[src/rtl/fp_mult_result_queue_if.sv]
// Result handshake bundle between the multiplier side, the queue and its consumer.
interface fp_mult_result_queue_if;
    logic        in_valid;
    logic [31:0] in_z;
    logic [7:0]  in_status;
    logic        out_valid;
    logic        out_ready;
    logic [31:0] out_z;
    logic [7:0]  out_status;

    // Producer/consumer side (drives results in, accepts entries out)
    modport master (
        output in_valid, in_z, in_status, out_ready,
        input  out_valid, out_z, out_status
    );

    // Queue side
    modport slave (
        input  in_valid, in_z, in_status, out_ready,
        output out_valid, out_z, out_status
    );
endinterface

[src/rtl/fp_mult_result_queue.sv]
// Show-ahead result FIFO behind the single-precision multiplier.
// Drops results when full (sticky overflow), counts NaN results, and with
// FPM_RESULT_STICKY_FLAGS_EN defined accumulates sticky exception flags.
module fp_mult_result_queue #(
    parameter int unsigned DEPTH = 4,
    parameter int unsigned CNT_W = 16
) (
    input  logic                     clk,
    input  logic                     rst,
    fp_mult_result_queue_if.slave    bus,
    output logic [$clog2(DEPTH):0]   level,
    output logic                     overflow,
    output logic [CNT_W-1:0]         nan_count
`ifdef FPM_RESULT_STICKY_FLAGS_EN
    ,
    output logic [7:0]               sticky_flags,
    input  logic                     flags_clr
`endif
);

    localparam int unsigned PTR_W   = $clog2(DEPTH);
    localparam int unsigned LVL_W   = PTR_W + 1;
    localparam int unsigned ENTRY_W = 40;

    logic [ENTRY_W-1:0] mem [DEPTH];
    logic [PTR_W-1:0]   wr_ptr;
    logic [PTR_W-1:0]   rd_ptr;
    logic [ENTRY_W-1:0] head;
    logic               full;
    logic               push;
    logic               pop;

    // Handshake decode; head is driven straight from storage, gated to 0 when empty
    assign full          = (level == LVL_W'(DEPTH));
    assign bus.out_valid = (level != '0);
    assign pop           = bus.out_valid && bus.out_ready;
    assign push          = bus.in_valid && (!full || pop);
    assign head          = mem[rd_ptr];
    assign bus.out_z      = bus.out_valid ? head[39:8] : 32'd0;
    assign bus.out_status = bus.out_valid ? head[7:0]  : 8'd0;

    // Entry storage, no reset needed: reads are masked by level
    always_ff @(posedge clk) begin
        if (push) begin
            mem[wr_ptr] <= {bus.in_z, bus.in_status};
        end
    end

    // Pointers, occupancy, overflow and NaN counter
    always_ff @(posedge clk) begin
        if (rst) begin
            wr_ptr    <= '0;
            rd_ptr    <= '0;
            level     <= '0;
            overflow  <= 1'b0;
            nan_count <= '0;
        end else begin
            if (push) begin
                wr_ptr <= wr_ptr + PTR_W'(1);
            end
            if (pop) begin
                rd_ptr <= rd_ptr + PTR_W'(1);
            end
            if (push && !pop) begin
                level <= level + LVL_W'(1);
            end else if (pop && !push) begin
                level <= level - LVL_W'(1);
            end
            if (bus.in_valid && !push) begin
                overflow <= 1'b1;
            end
            if (push && bus.in_status[2] && (nan_count != {CNT_W{1'b1}})) begin
                nan_count <= nan_count + CNT_W'(1);
            end
        end
    end

`ifdef FPM_RESULT_STICKY_FLAGS_EN
    // Sticky exception flags; a clear coinciding with a push keeps that entry's flags
    always_ff @(posedge clk) begin
        if (rst) begin
            sticky_flags <= 8'd0;
        end else if (flags_clr) begin
            sticky_flags <= push ? {2'b00, bus.in_status[5:0]} : 8'd0;
        end else if (push) begin
            sticky_flags <= sticky_flags | {2'b00, bus.in_status[5:0]};
        end
    end
`endif

endmodule

[src/flat_wrapper.sv]
// flat-port wrapper written by rule: the top's interface ports become plain ports
module fp_mult_result_queue_flat 
#(
    parameter int unsigned DEPTH = 4,
    parameter int unsigned CNT_W = 16
)
  (clk, rst, level, overflow, nan_count, bus_in_valid, bus_in_z, bus_in_status, bus_out_ready, bus_out_valid, bus_out_z, bus_out_status);
  fp_mult_result_queue_if bus_i ();
  input  logic clk;
  input  logic rst;
  output logic [$clog2(DEPTH):0] level;
  output logic overflow;
  output logic [CNT_W-1:0] nan_count;
  input wire logic [$bits(bus_i.in_valid)-1:0] bus_in_valid;
  input wire logic [$bits(bus_i.in_z)-1:0] bus_in_z;
  input wire logic [$bits(bus_i.in_status)-1:0] bus_in_status;
  input wire logic [$bits(bus_i.out_ready)-1:0] bus_out_ready;
  output wire logic [$bits(bus_i.out_valid)-1:0] bus_out_valid;
  output wire logic [$bits(bus_i.out_z)-1:0] bus_out_z;
  output wire logic [$bits(bus_i.out_status)-1:0] bus_out_status;
  assign bus_i.in_valid = bus_in_valid;
  assign bus_i.in_z = bus_in_z;
  assign bus_i.in_status = bus_in_status;
  assign bus_i.out_ready = bus_out_ready;
  assign bus_out_valid = bus_i.out_valid;
  assign bus_out_z = bus_i.out_z;
  assign bus_out_status = bus_i.out_status;
  fp_mult_result_queue #(.DEPTH(DEPTH), .CNT_W(CNT_W)) u_core (.clk(clk), .rst(rst), .bus(bus_i), .level(level), .overflow(overflow), .nan_count(nan_count));
endmodule
[config.mk]
export PLATFORM = ihp-sg13g2
export DESIGN_NAME = fp_mult_result_queue_flat
export DESIGN_NICKNAME = d
export VERILOG_FILES = /design/src/rtl/fp_mult_result_queue_if.sv /design/src/rtl/fp_mult_result_queue.sv /design/src/flat_wrapper.sv
export SDC_FILE = /design/constraint.sdc
export NUM_CORES = 1
export LEC_CHECK = 0
export BUFFER_PORTS_ARGS = -buffer_cell sg13g2_buf_1
export CORE_UTILIZATION = 50
export DETAILED_ROUTE_END_ITERATION = 7
export PLACE_DENSITY_LB_ADDON = 0.1
export SLEW_MARGIN = 15
export SYNTH_ARGS = -nofsm -noshare
export SYNTH_HDL_FRONTEND = slang
export SYNTH_SLANG_ARGS = --single-unit
[constraint.sdc]
create_clock -name clk -period 3.6 [get_ports clk]
set_clock_uncertainty 0.05 [all_clocks]
set_input_delay 0.18 -clock clk [delete_from_list [all_inputs] [get_ports clk]]
set_output_delay 0.18 -clock clk [all_outputs]
set_load 0.03 [all_outputs]
==> flow_metrics.env, run 1 <==
export IMPL_setup_violations=0
export IMPL_grt_overflow_total=0
export IMPL_taps=0
export IMPL_regArea_sq_mm=0.009112
export IMPL_antennaDiodeCount=0
export IMPL_dp_hpwl_um=20450
export IMPL_cts_tree="done"
export IMPL_area_growth_syn_to_layout_pct=24.84
export IMPL_hold_class="primary input to register"
export IMPL_yosysWarnings=1
export IMPL_dpl_cell_area_sq_mm=0.01752
export IMPL_ys_flop_type="dfrbpq_1"
export IMPL_route_metal3_wl_um=12040
export IMPL_drive_gt1_frac=0.06089
export IMPL_status="finished, violations left"
export IMPL_metal2Wirelength_um=14830
export IMPL_pin_count=105
export IMPL_ant_nets=0
export IMPL_grt_pass1_vias=6128
export IMPL_grt_max_degree=17
export IMPL_grt_pass1_wl_um=42590
export IMPL_p_int_uw=5353
export IMPL_drt_pass1_iter_count=4
export IMPL_postCtsSetupBuffers=0
export IMPL_route_detailed_drc=0
export IMPL_grt_use_total=0.08196
export IMPL_finalCritPeriodShare=0.6207
export IMPL_htree_levels=5
export IMPL_initial_core_util=0.5110
export IMPL_end_kind="output pin"
export IMPL_fin_tns_setup_ns=0
export IMPL_endpoint="bus_out_status[2]"
export IMPL_synthXorXnorAreaFrac=0.004611
export IMPL_nFillCells=1433
export IMPL_cts_buffer_depth=3
export IMPL_fin_crit_ns=2.234
export IMPL_power_density_mw_per_mm2=328.9
export IMPL_synthDistinctLibCells=37
export IMPL_nets=1009
export IMPL_post_synth_cell_area_avg_sq_um=26.77
export IMPL_clk_latency_ns=0.37
export IMPL_root_buffer="buf_8"
export IMPL_synth_seq_area_share=0.5790
export IMPL_die_area_sq_mm=0.04512
export IMPL_clock_fmax_ghz=0.4476
export IMPL_synth_seq_cells=186
export IMPL_clock_power_share=0.303
export IMPL_metal4WireLength_um=370
export IMPL_core_sq_mm=0.03080
export IMPL_antenna_found_initial=0
export IMPL_ir_drop_uv=2410
export IMPL_synthMuxAreaShare=0.2825
export IMPL_critPathMaxFanout=8
export IMPL_dieHeight_um=212.4
export IMPL_critical_path_class="register to output pin"
export IMPL_start_kind="register"
export IMPL_syn_area_sq_mm=0.01574
export IMPL_io_buffers=104
export IMPL_synthCells=588
export IMPL_vias=5419
export IMPL_critical_path_required_ns=3.37
export IMPL_drt_iter0_markers=216
export IMPL_crit_arrival_ns=2.00
export IMPL_drv_fanout=1
export IMPL_rrSetupSlack_ns=1.80
export IMPL_placementRows=46
export IMPL_p_switching_uw=1109
export IMPL_routed_wl_um=27240
export IMPL_synth_simple_area_share=0.07632
export IMPL_p_comb_frac=0.113
export IMPL_cts_made_buffers=49
export IMPL_hold_viol=0
export IMPL_maxCapViolCount=0
export IMPL_synth_comb_area_leader="multiplexers"
export IMPL_vias_per_cell=5.592
export IMPL_synth_compound_area_share=0.01683
export IMPL_multi_input_area_sq_mm=0.005984
export IMPL_routabilityCongestion=0.5198
export IMPL_violations="max-fanout violations"
export IMPL_fp_dieW_um=212.4
export IMPL_rr_endpoint="u_core.mem[2][31]"
export IMPL_worstMarginPinSlew_ns=0.4307
export IMPL_p_leak_uw=0.8389
export IMPL_relSlewSlack=0.8282
export IMPL_reg2regPathDepth=7
export IMPL_routedWlPerCell_um=28.11
export IMPL_path_clk_slew_ns=0.03
export IMPL_drv_slew=0
export IMPL_switching_share=0.1716
export IMPL_finalInstanceArea_sq_mm=0.01965
export IMPL_pwr_share_seq=0.583
export IMPL_r2r_start="u_core.level[2]"
export IMPL_rsz0062_at_grt="no"
export IMPL_cts_sinks=186
kinds of logic (layout without fill, tap and decap cells):
kind of cell | after synthesis | in the layout
other | 1 | 186
AND/OR/NAND/NOR | 123 | 123
buffers and inverters | 44 | 240
flip-flops | 186 | 186
XOR/XNOR | 5 | 5
multiplexers | 201 | 201
AO/OA/AOI/OAI | 28 | 28
metal layers:
layer   global-route usage  up-vias  part of all wire
Metal3              0.1306       46              0.44
Metal5                   0        -                 0
Metal2              0.2045     2464              0.54
Metal4           0.0002936        0             0.014
Metal1                   -     2909                 -
cells in the mapped netlist, types with 2 or more instances:
cell / number / area share
a21oi_1: 18 / 0.010
or3_1: 3 / 0.0024
dfrbpq_1: 186 / 0.58
and3_1: 4 / 0.0032
inv_1: 2 / 0.00069
nor2_1: 14 / 0.0065
buf_4: 4 / 0.0037
buf_1: 13 / 0.0060
nor2_2: 2 / 0.0014
o21ai_1: 7 / 0.0040
or2_1: 2 / 0.0012
and4_1: 9 / 0.0083
buf_2: 7 / 0.0040
nand4_1: 3 / 0.0021
xor2_1: 4 / 0.0037
mux4_1: 40 / 0.097
nand2_1: 9 / 0.0042
nor2b_1: 9 / 0.0052
mux2_1: 161 / 0.19
nand3_1: 6 / 0.0035
and2_1: 44 / 0.025
nand2_2: 2 / 0.0014
nor3_2: 2 / 0.0021
buf_8: 17 / 0.025
nor3_1: 8 / 0.0046
worst min path at each step:
stage,startpoint,depth (start not counted),endpoint
2_1_floorplan,u_core.mem[1][0],1,u_core.mem[1][0]
3_3_place_gp,u_core.nan_count[10],2,u_core.nan_count[10]
3_5_place_dp,u_core.overflow,2,u_core.overflow
4_1_cts,bus_in_z[30],2,u_core.mem[1][38]
5_1_grt,bus_in_z[28],2,u_core.mem[0][36]
6_report,bus_in_z[30],2,u_core.mem[0][38]
registers in the layout, summed over array words and instances, names as in the netlist, named ones only:
signal	count
u_core.mem	160
u_core.nan_count	16
u_core.level	3
u_core.rd_ptr	2
u_core.wr_ptr	2
u_core.overflow	1
per-stage QoR:
step | hold WS, ns | util | instances | worst slack, ns | power, uW
floorplan | 0.2485 | - | 773 | 2.309 | 4308
finish | 0.01416 | 0.6380 | 969 | 1.366 | 6463
detailed placement | 0.2523 | 0.5690 | 878 | 1.660 | 4506
global route | 0.00009293 | 0.6380 | 969 | 1.209 | 6688
global placement | 0.2470 | 0.5690 | 878 | 1.682 | 4463
CTS | 0.001398 | 0.6380 | 969 | 1.266 | 6502
placed cells by master, fill, tap and decap left out, drive strengths merged, types with 9 or more instances in the layout:
cell type / n
inv: 9
nor3: 10
a21oi: 18
mux2: 161
buf: 195
nor2b: 10
tiehi: 186
nand2: 11
and4: 9
mux4: 40
nor2: 16
dfrbpq: 186
dlygate4sd3: 36
and2: 44
what timing repair did:
action / 4_1_cts / 5_1_grt
gates resized for setup: 0 / 0
endpoints found under the hold margin: 125 / 0
hold buffers: 36 / 0
power by group through the flow:
stage	registers, uW	logic [uW]	clock network [uW]
2_1_floorplan	3710	596	0
3_5_place_dp	3800	708	0
6_report	3770	731	1960
3_3_place_gp	3780	687	0
5_1_grt	3810	798	2080
4_1_cts	3780	740	1990
worst max-delay path: stages, from the launching register on:
cell and delay, ns:
dfrbpq_1 0.33, buf_1 0.37, buf_1 0.37, mux4_1 0.31, and2_1 0.10, buf_1 0.15
layout make-up:
type                    count  area share
inverters                   3   0.0009234
tie cells                 186     0.06870
clock buffers              49     0.07655
multi-input cells         357      0.3046
clock inverters             6    0.001662
flip-flops and latches    186      0.4638
repair buffers            182     0.08385
(Power assumes the default switching activity.)
==> run 2, diff against run 1 <==
- clock period: 3.6 -> 1.9 ns (I/O delays scaled with it)
==> flow_metrics.env, run 2 (same netlist as run 1, synthesis figures left out) <==
export IMPL_status="finished, violations left"
export IMPL_violations="max-fanout violations"
export IMPL_largest_reg_flops=160
export IMPL_setup_slack_ns=0.1633
export IMPL_rsz0062_at_grt="no"
export IMPL_dp_hpwl_um=20310
export IMPL_p_switching_uw=2093
export IMPL_routed_wl_um=26740
export IMPL_grt_pass1_vias=6200
export IMPL_fin_crit_ns=1.737
export IMPL_postCtsSetupBuffers=0
export IMPL_placementRows=46
export IMPL_setup_violations=0
export IMPL_hold_viol=0
export IMPL_fin_util=0.6466
export IMPL_grt_pass1_wl_um=41890
export IMPL_p_leak_uw=0.8266
export IMPL_p_int_uw=10160
export IMPL_start_kind="register"
export IMPL_switching_share=0.1709
export IMPL_clock_fmax_ghz=0.5758
export IMPL_crit_slowest_cell="mux4_1"
export IMPL_taps=0
export IMPL_critical_path_required_ns=1.75
export IMPL_cts_sinks=186
export IMPL_htree_levels=5
export IMPL_crit_arrival_ns=1.59
export IMPL_routabilityCongestion=0.5238
export IMPL_drive_gt1_frac=0.07716
export IMPL_stdcell_count=985
export IMPL_initial_core_util=0.5110
export IMPL_pre_cts_ws_ns=0.4038
export IMPL_worstMarginPinSlew_ns=0.3728
export IMPL_drv_fanout=1
export IMPL_drt_iter0_markers=154
export IMPL_path_clk_slew_ns=0.03
export IMPL_clk_latency_ns=0.37
export IMPL_root_buffer="buf_8"
export IMPL_grt_overflow_total=0
export IMPL_io_buffers=104
export IMPL_vias_per_cell=5.528
export IMPL_fp_dieW_um=212.4
export IMPL_core_sq_mm=0.03080
export IMPL_crit_chain="buf_2, buf_1, mux4_1, and2_1, buf_1"
export IMPL_critPathMaxFanout=5
export IMPL_finalCritPeriodShare=0.9140
export IMPL_cp_common_cell="buf_1"
export IMPL_cts_buffer_depth=3
export IMPL_pwr_share_seq=0.582
export IMPL_cts_tree="done"
export IMPL_cpPeakStageDelay_ns=0.32
export IMPL_hold_class="primary input to register"
export IMPL_antennaDiodeCount=0
export IMPL_dp_cells=888
export IMPL_fin_tns_setup_ns=0
export IMPL_route_detailed_drc=0
export IMPL_reg_top3="u_core.mem x160, u_core.nan_count x16, u_core.level x3"
export IMPL_vias=5445
export IMPL_drt_pass1_iter_count=4
export IMPL_p_comb_frac=0.114
export IMPL_area_growth_syn_to_layout_pct=26.53
export IMPL_nets=1025
export IMPL_grt_max_degree=17
export IMPL_maxCapViolCount=0
export IMPL_die_area_sq_mm=0.04512
export IMPL_drv_slew=0
export IMPL_p_total_uw=12250
export IMPL_pin_count=105
export IMPL_relSlewSlack=0.8513
export IMPL_power_density_mw_per_mm2=615.2
export IMPL_critical_path_class="register to output pin"
export IMPL_grt_use_total=0.07993
export IMPL_antenna_found_initial=0
export IMPL_top_register="u_core.mem"
export IMPL_clock_power_share=0.304
export IMPL_dieHeight_um=212.4
export IMPL_cts_made_buffers=49
export IMPL_ant_nets=0
export IMPL_end_kind="output pin"
export IMPL_final_cell_mix="186 x dfrbpq_1, 186 x tiehi, 161 x mux2_1, 139 x buf_1, 44 x and2_1"
export IMPL_ir_drop_uv=4386
export IMPL_routedWlPerCell_um=27.15
## run 2: cell types whose count changed in the layout (fill, tap and decap cells not counted)
cell	delta
buf_1	-7
buf_2	+12
buf_4	+1
buf_8	+4
dlygate4sd3_1	+6
## run 2: worst paths after layout
kind | from | to | slack [ns] | depth (start not counted)
hold reg to reg | u_core.overflow | u_core.overflow | 0.26 | 2
setup reg to reg | u_core.level[2] | u_core.mem[1][0] | 0.41 | 7
hold / removal | bus_in_valid | u_core.wr_ptr[0] | 0.05 | 4
setup / recovery | register | bus_out_z[5] | 0.16 | 5
## run 2: power by group through the flow
stage | clock, uW | combinational (uW) | sequential [uW]
floorplan | 0 | 1130 | 7030
finish | 3720 | 1400 | 7130
detailed placement | 0 | 1340 | 7190
CTS | 3760 | 1410 | 7140
global placement | 0 | 1310 | 7150
global route | 3930 | 1510 | 7210
## run 2: worst max-delay path, delay by kind of cell, from the launching register on
kind	cells	cell delay [ns]
buffers and inverters	3	0.56
and+or+nand+nor	1	0.09
DFF	1	0.26
muxes	1	0.32
## run 2: cell type report
cell class,count,area (sq um)
Fill cell,1427,10880
Timing Repair Buffer,198,1912
Clock buffer,49,1504
Tie cell,186,1350
Inverter,3,18.14
Multi-Input combinational cell,357,5984
Sequential cell,186,9112
Clock inverter,6,32.66
## run 2: timing repair
action	CTS	global route
endpoints found under the setup margin	0	1
gates resized for setup	0	1
hold buffers	42	0
hold endpoints to repair	166	0
## run 2: metrics by stage
| step | hold WS, ns | instance area [sq um] |
|---|---|---|
| after floorplan | 0.1741 | 17080 |
| after global placement | 0.2471 | 17690 |
| after detailed placement | 0.2573 | 17690 |
| after CTS | 0.02820 | 19910 |
| after global routing | 0.06768 | 19910 |
| final | 0.05124 | 19910 |
## run 2: metal layers
metal / vias up / routed length [um] / global-route usage
Metal5: - / 0 / 0
Metal4: 0 / 176 / 0
Metal3: 42 / 12780 / 0.1390
Metal2: 2466 / 13790 / 0.1848
Metal1: 2937 / - / -
==> run 3, diff against run 2 <==
- clock period: 1.9 -> 2.24 ns (I/O delays scaled with it)
==> flow_metrics.env, run 3 (same netlist as run 1, synthesis figures left out) <==
export IMPL_status="finished, violations left"
export IMPL_violations="max-fanout violations"
export IMPL_grt_pass1_vias=6144
export IMPL_htree_levels=5
export IMPL_cts_sinks=186
export IMPL_routabilityCongestion=0.5137
export IMPL_finalCritPeriodShare=0.8163
export IMPL_dpl_cell_area_sq_mm=0.01764
export IMPL_rr_endpoint="u_core.mem[3][17]"
export IMPL_crit_arrival_ns=1.67
export IMPL_grt_max_degree=17
export IMPL_dp_hpwl_um=20540
export IMPL_antenna_found_initial=0
export IMPL_route_detailed_drc=0
export IMPL_taps=0
export IMPL_grt_overflow_total=0
export IMPL_hold_viol=0
export IMPL_multi_input_area_sq_mm=0.005984
export IMPL_dp_cells=885
export IMPL_p_leak_uw=0.8334
export IMPL_postCtsSetupBuffers=0
export IMPL_io_buffers=104
export IMPL_drv_fanout=1
export IMPL_reg_top3="u_core.mem x160, u_core.nan_count x16, u_core.level x3"
export IMPL_r2r_start="u_core.level[2]"
export IMPL_drt_iter0_markers=153
export IMPL_rrSetupSlack_ns=0.65
export IMPL_pin_count=105
export IMPL_cts_made_buffers=49
export IMPL_dieHeight_um=212.4
export IMPL_drt_pass1_iter_count=4
export IMPL_area_growth_syn_to_layout_pct=26.10
export IMPL_reg2regPathDepth=7
export IMPL_end_kind="output pin"
export IMPL_worstMarginPinSlew_ns=0.4218
export IMPL_drv_slew=0
export IMPL_maxCapViolCount=0
export IMPL_fp_dieW_um=212.4
export IMPL_worstHoldStart="bus_out_ready"
export IMPL_cts_tree="done"
export IMPL_finalInstanceArea_sq_mm=0.01985
export IMPL_routedWlPerCell_um=28.05
export IMPL_largest_reg_flops=160
export IMPL_power_density_mw_per_mm2=524.3
export IMPL_setup_violations=0
export IMPL_critPathMaxFanout=8
export IMPL_crit_slowest_cell="dfrbpq_1"
export IMPL_stdcell_count=981
export IMPL_placementRows=46
export IMPL_final_cell_mix="186 x dfrbpq_1, 186 x tiehi, 161 x mux2_1, 141 x buf_1, 44 x and2_1"
export IMPL_fin_tns_setup_ns=0
export IMPL_vias=5539
export IMPL_vias_per_cell=5.646
export IMPL_fin_util=0.6444
export IMPL_root_buffer="buf_8"
export IMPL_fin_crit_ns=1.829
export IMPL_critical_path_class="register to output pin"
export IMPL_cp_common_cell="buf_1"
export IMPL_nets=1021
export IMPL_nFillCells=1409
export IMPL_cpPeakStageDelay_ns=0.30
export IMPL_relSlewSlack=0.8318
export IMPL_routed_wl_um=27510
export IMPL_start_kind="register"
export IMPL_clk_latency_ns=0.37
export IMPL_grt_use_total=0.08233
export IMPL_clock_fmax_ghz=0.5469
export IMPL_rsz0062_at_grt="no"
export IMPL_die_area_sq_mm=0.04512
export IMPL_crit_chain="buf_1, buf_2, mux4_1, and2_1, buf_1"
export IMPL_ir_drop_uv=12040
export IMPL_antennaDiodeCount=0
export IMPL_cts_repair_resized=0
export IMPL_core_sq_mm=0.03080
export IMPL_regArea_sq_mm=0.009112
export IMPL_timing_hold_ws_ns=0.03084
export IMPL_cts_buffer_depth=3
export IMPL_critical_path_required_ns=2.08
export IMPL_holdPathEnd="u_core.rd_ptr[1]"
export IMPL_drive_gt1_frac=0.07238
export IMPL_grt_pass1_wl_um=43010
export IMPL_hold_class="primary input to register"
export IMPL_hold_depth=4
export IMPL_ant_nets=0
export IMPL_top_register="u_core.mem"
export IMPL_initial_core_util=0.5110
export IMPL_path_clk_slew_ns=0.03
export IMPL_hold_buffers=41
-- run 3: cell count changes in the layout (fill, tap and decap cells not counted), sizes merged --
| cell | change |
|---|---|
| buf | -3 |
| dlygate4sd3 | -1 |
-- run 3: how the worst max path moves through the flow --
stage	from	to	slack, ns	cells past startpoint
2_1_floorplan	u_core.level[2]	u_core.mem[3][0]	0.95	8
3_3_place_gp	bus_out_ready	u_core.mem[2][18]	0.69	7
3_5_place_dp	bus_out_ready	u_core.mem[2][31]	0.62	7
4_1_cts	u_core.level[2]	bus_out_z[3]	0.37	5
5_1_grt	u_core.level[2]	bus_out_status[6]	0.26	5
6_report	register	bus_out_z[0]	0.41	5
-- run 3: cell type report --
type | count | share of cell area
Clock buffer | 49 | 0.07579
Timing Repair Buffer | 194 | 0.09298
Inverter | 3 | 0.0009142
Multi-Input combinational cell | 357 | 0.3015
Clock inverter | 6 | 0.001646
Sequential cell | 186 | 0.4591
Tie cell | 186 | 0.06802
-- run 3: where the power goes --
group,internal [uW],switching [uW]
Clock,2130,1020
Combinational,757,433
Sequential,5730,331
Total,8620,1790
-- run 3: per-layer routing --
layer | wire length [um] | vias to the layer above | global-route usage
Metal5 | 0 | - | 0
Metal4 | 220 | 0 | 0
Metal3 | 12410 | 50 | 0.1334
Metal2 | 14880 | 2559 | 0.2028
Metal1 | - | 2930 | -
-- run 3: stage by stage --
step | setup WS (ns) | total power (uW)
floorplan | 0.9494 | 6923
global placement | 0.6933 | 7193
detailed placement | 0.6215 | 7253
CTS | 0.3667 | 10460
global route | 0.2626 | 10760
finish | 0.4115 | 10410
-- run 3: worst max-delay path, delay by kind of cell (launching register included) --
kind,cells,cell delay [ns]
buf+inv,3,0.62
mux,1,0.28
flops,1,0.30
simple gates,1,0.09
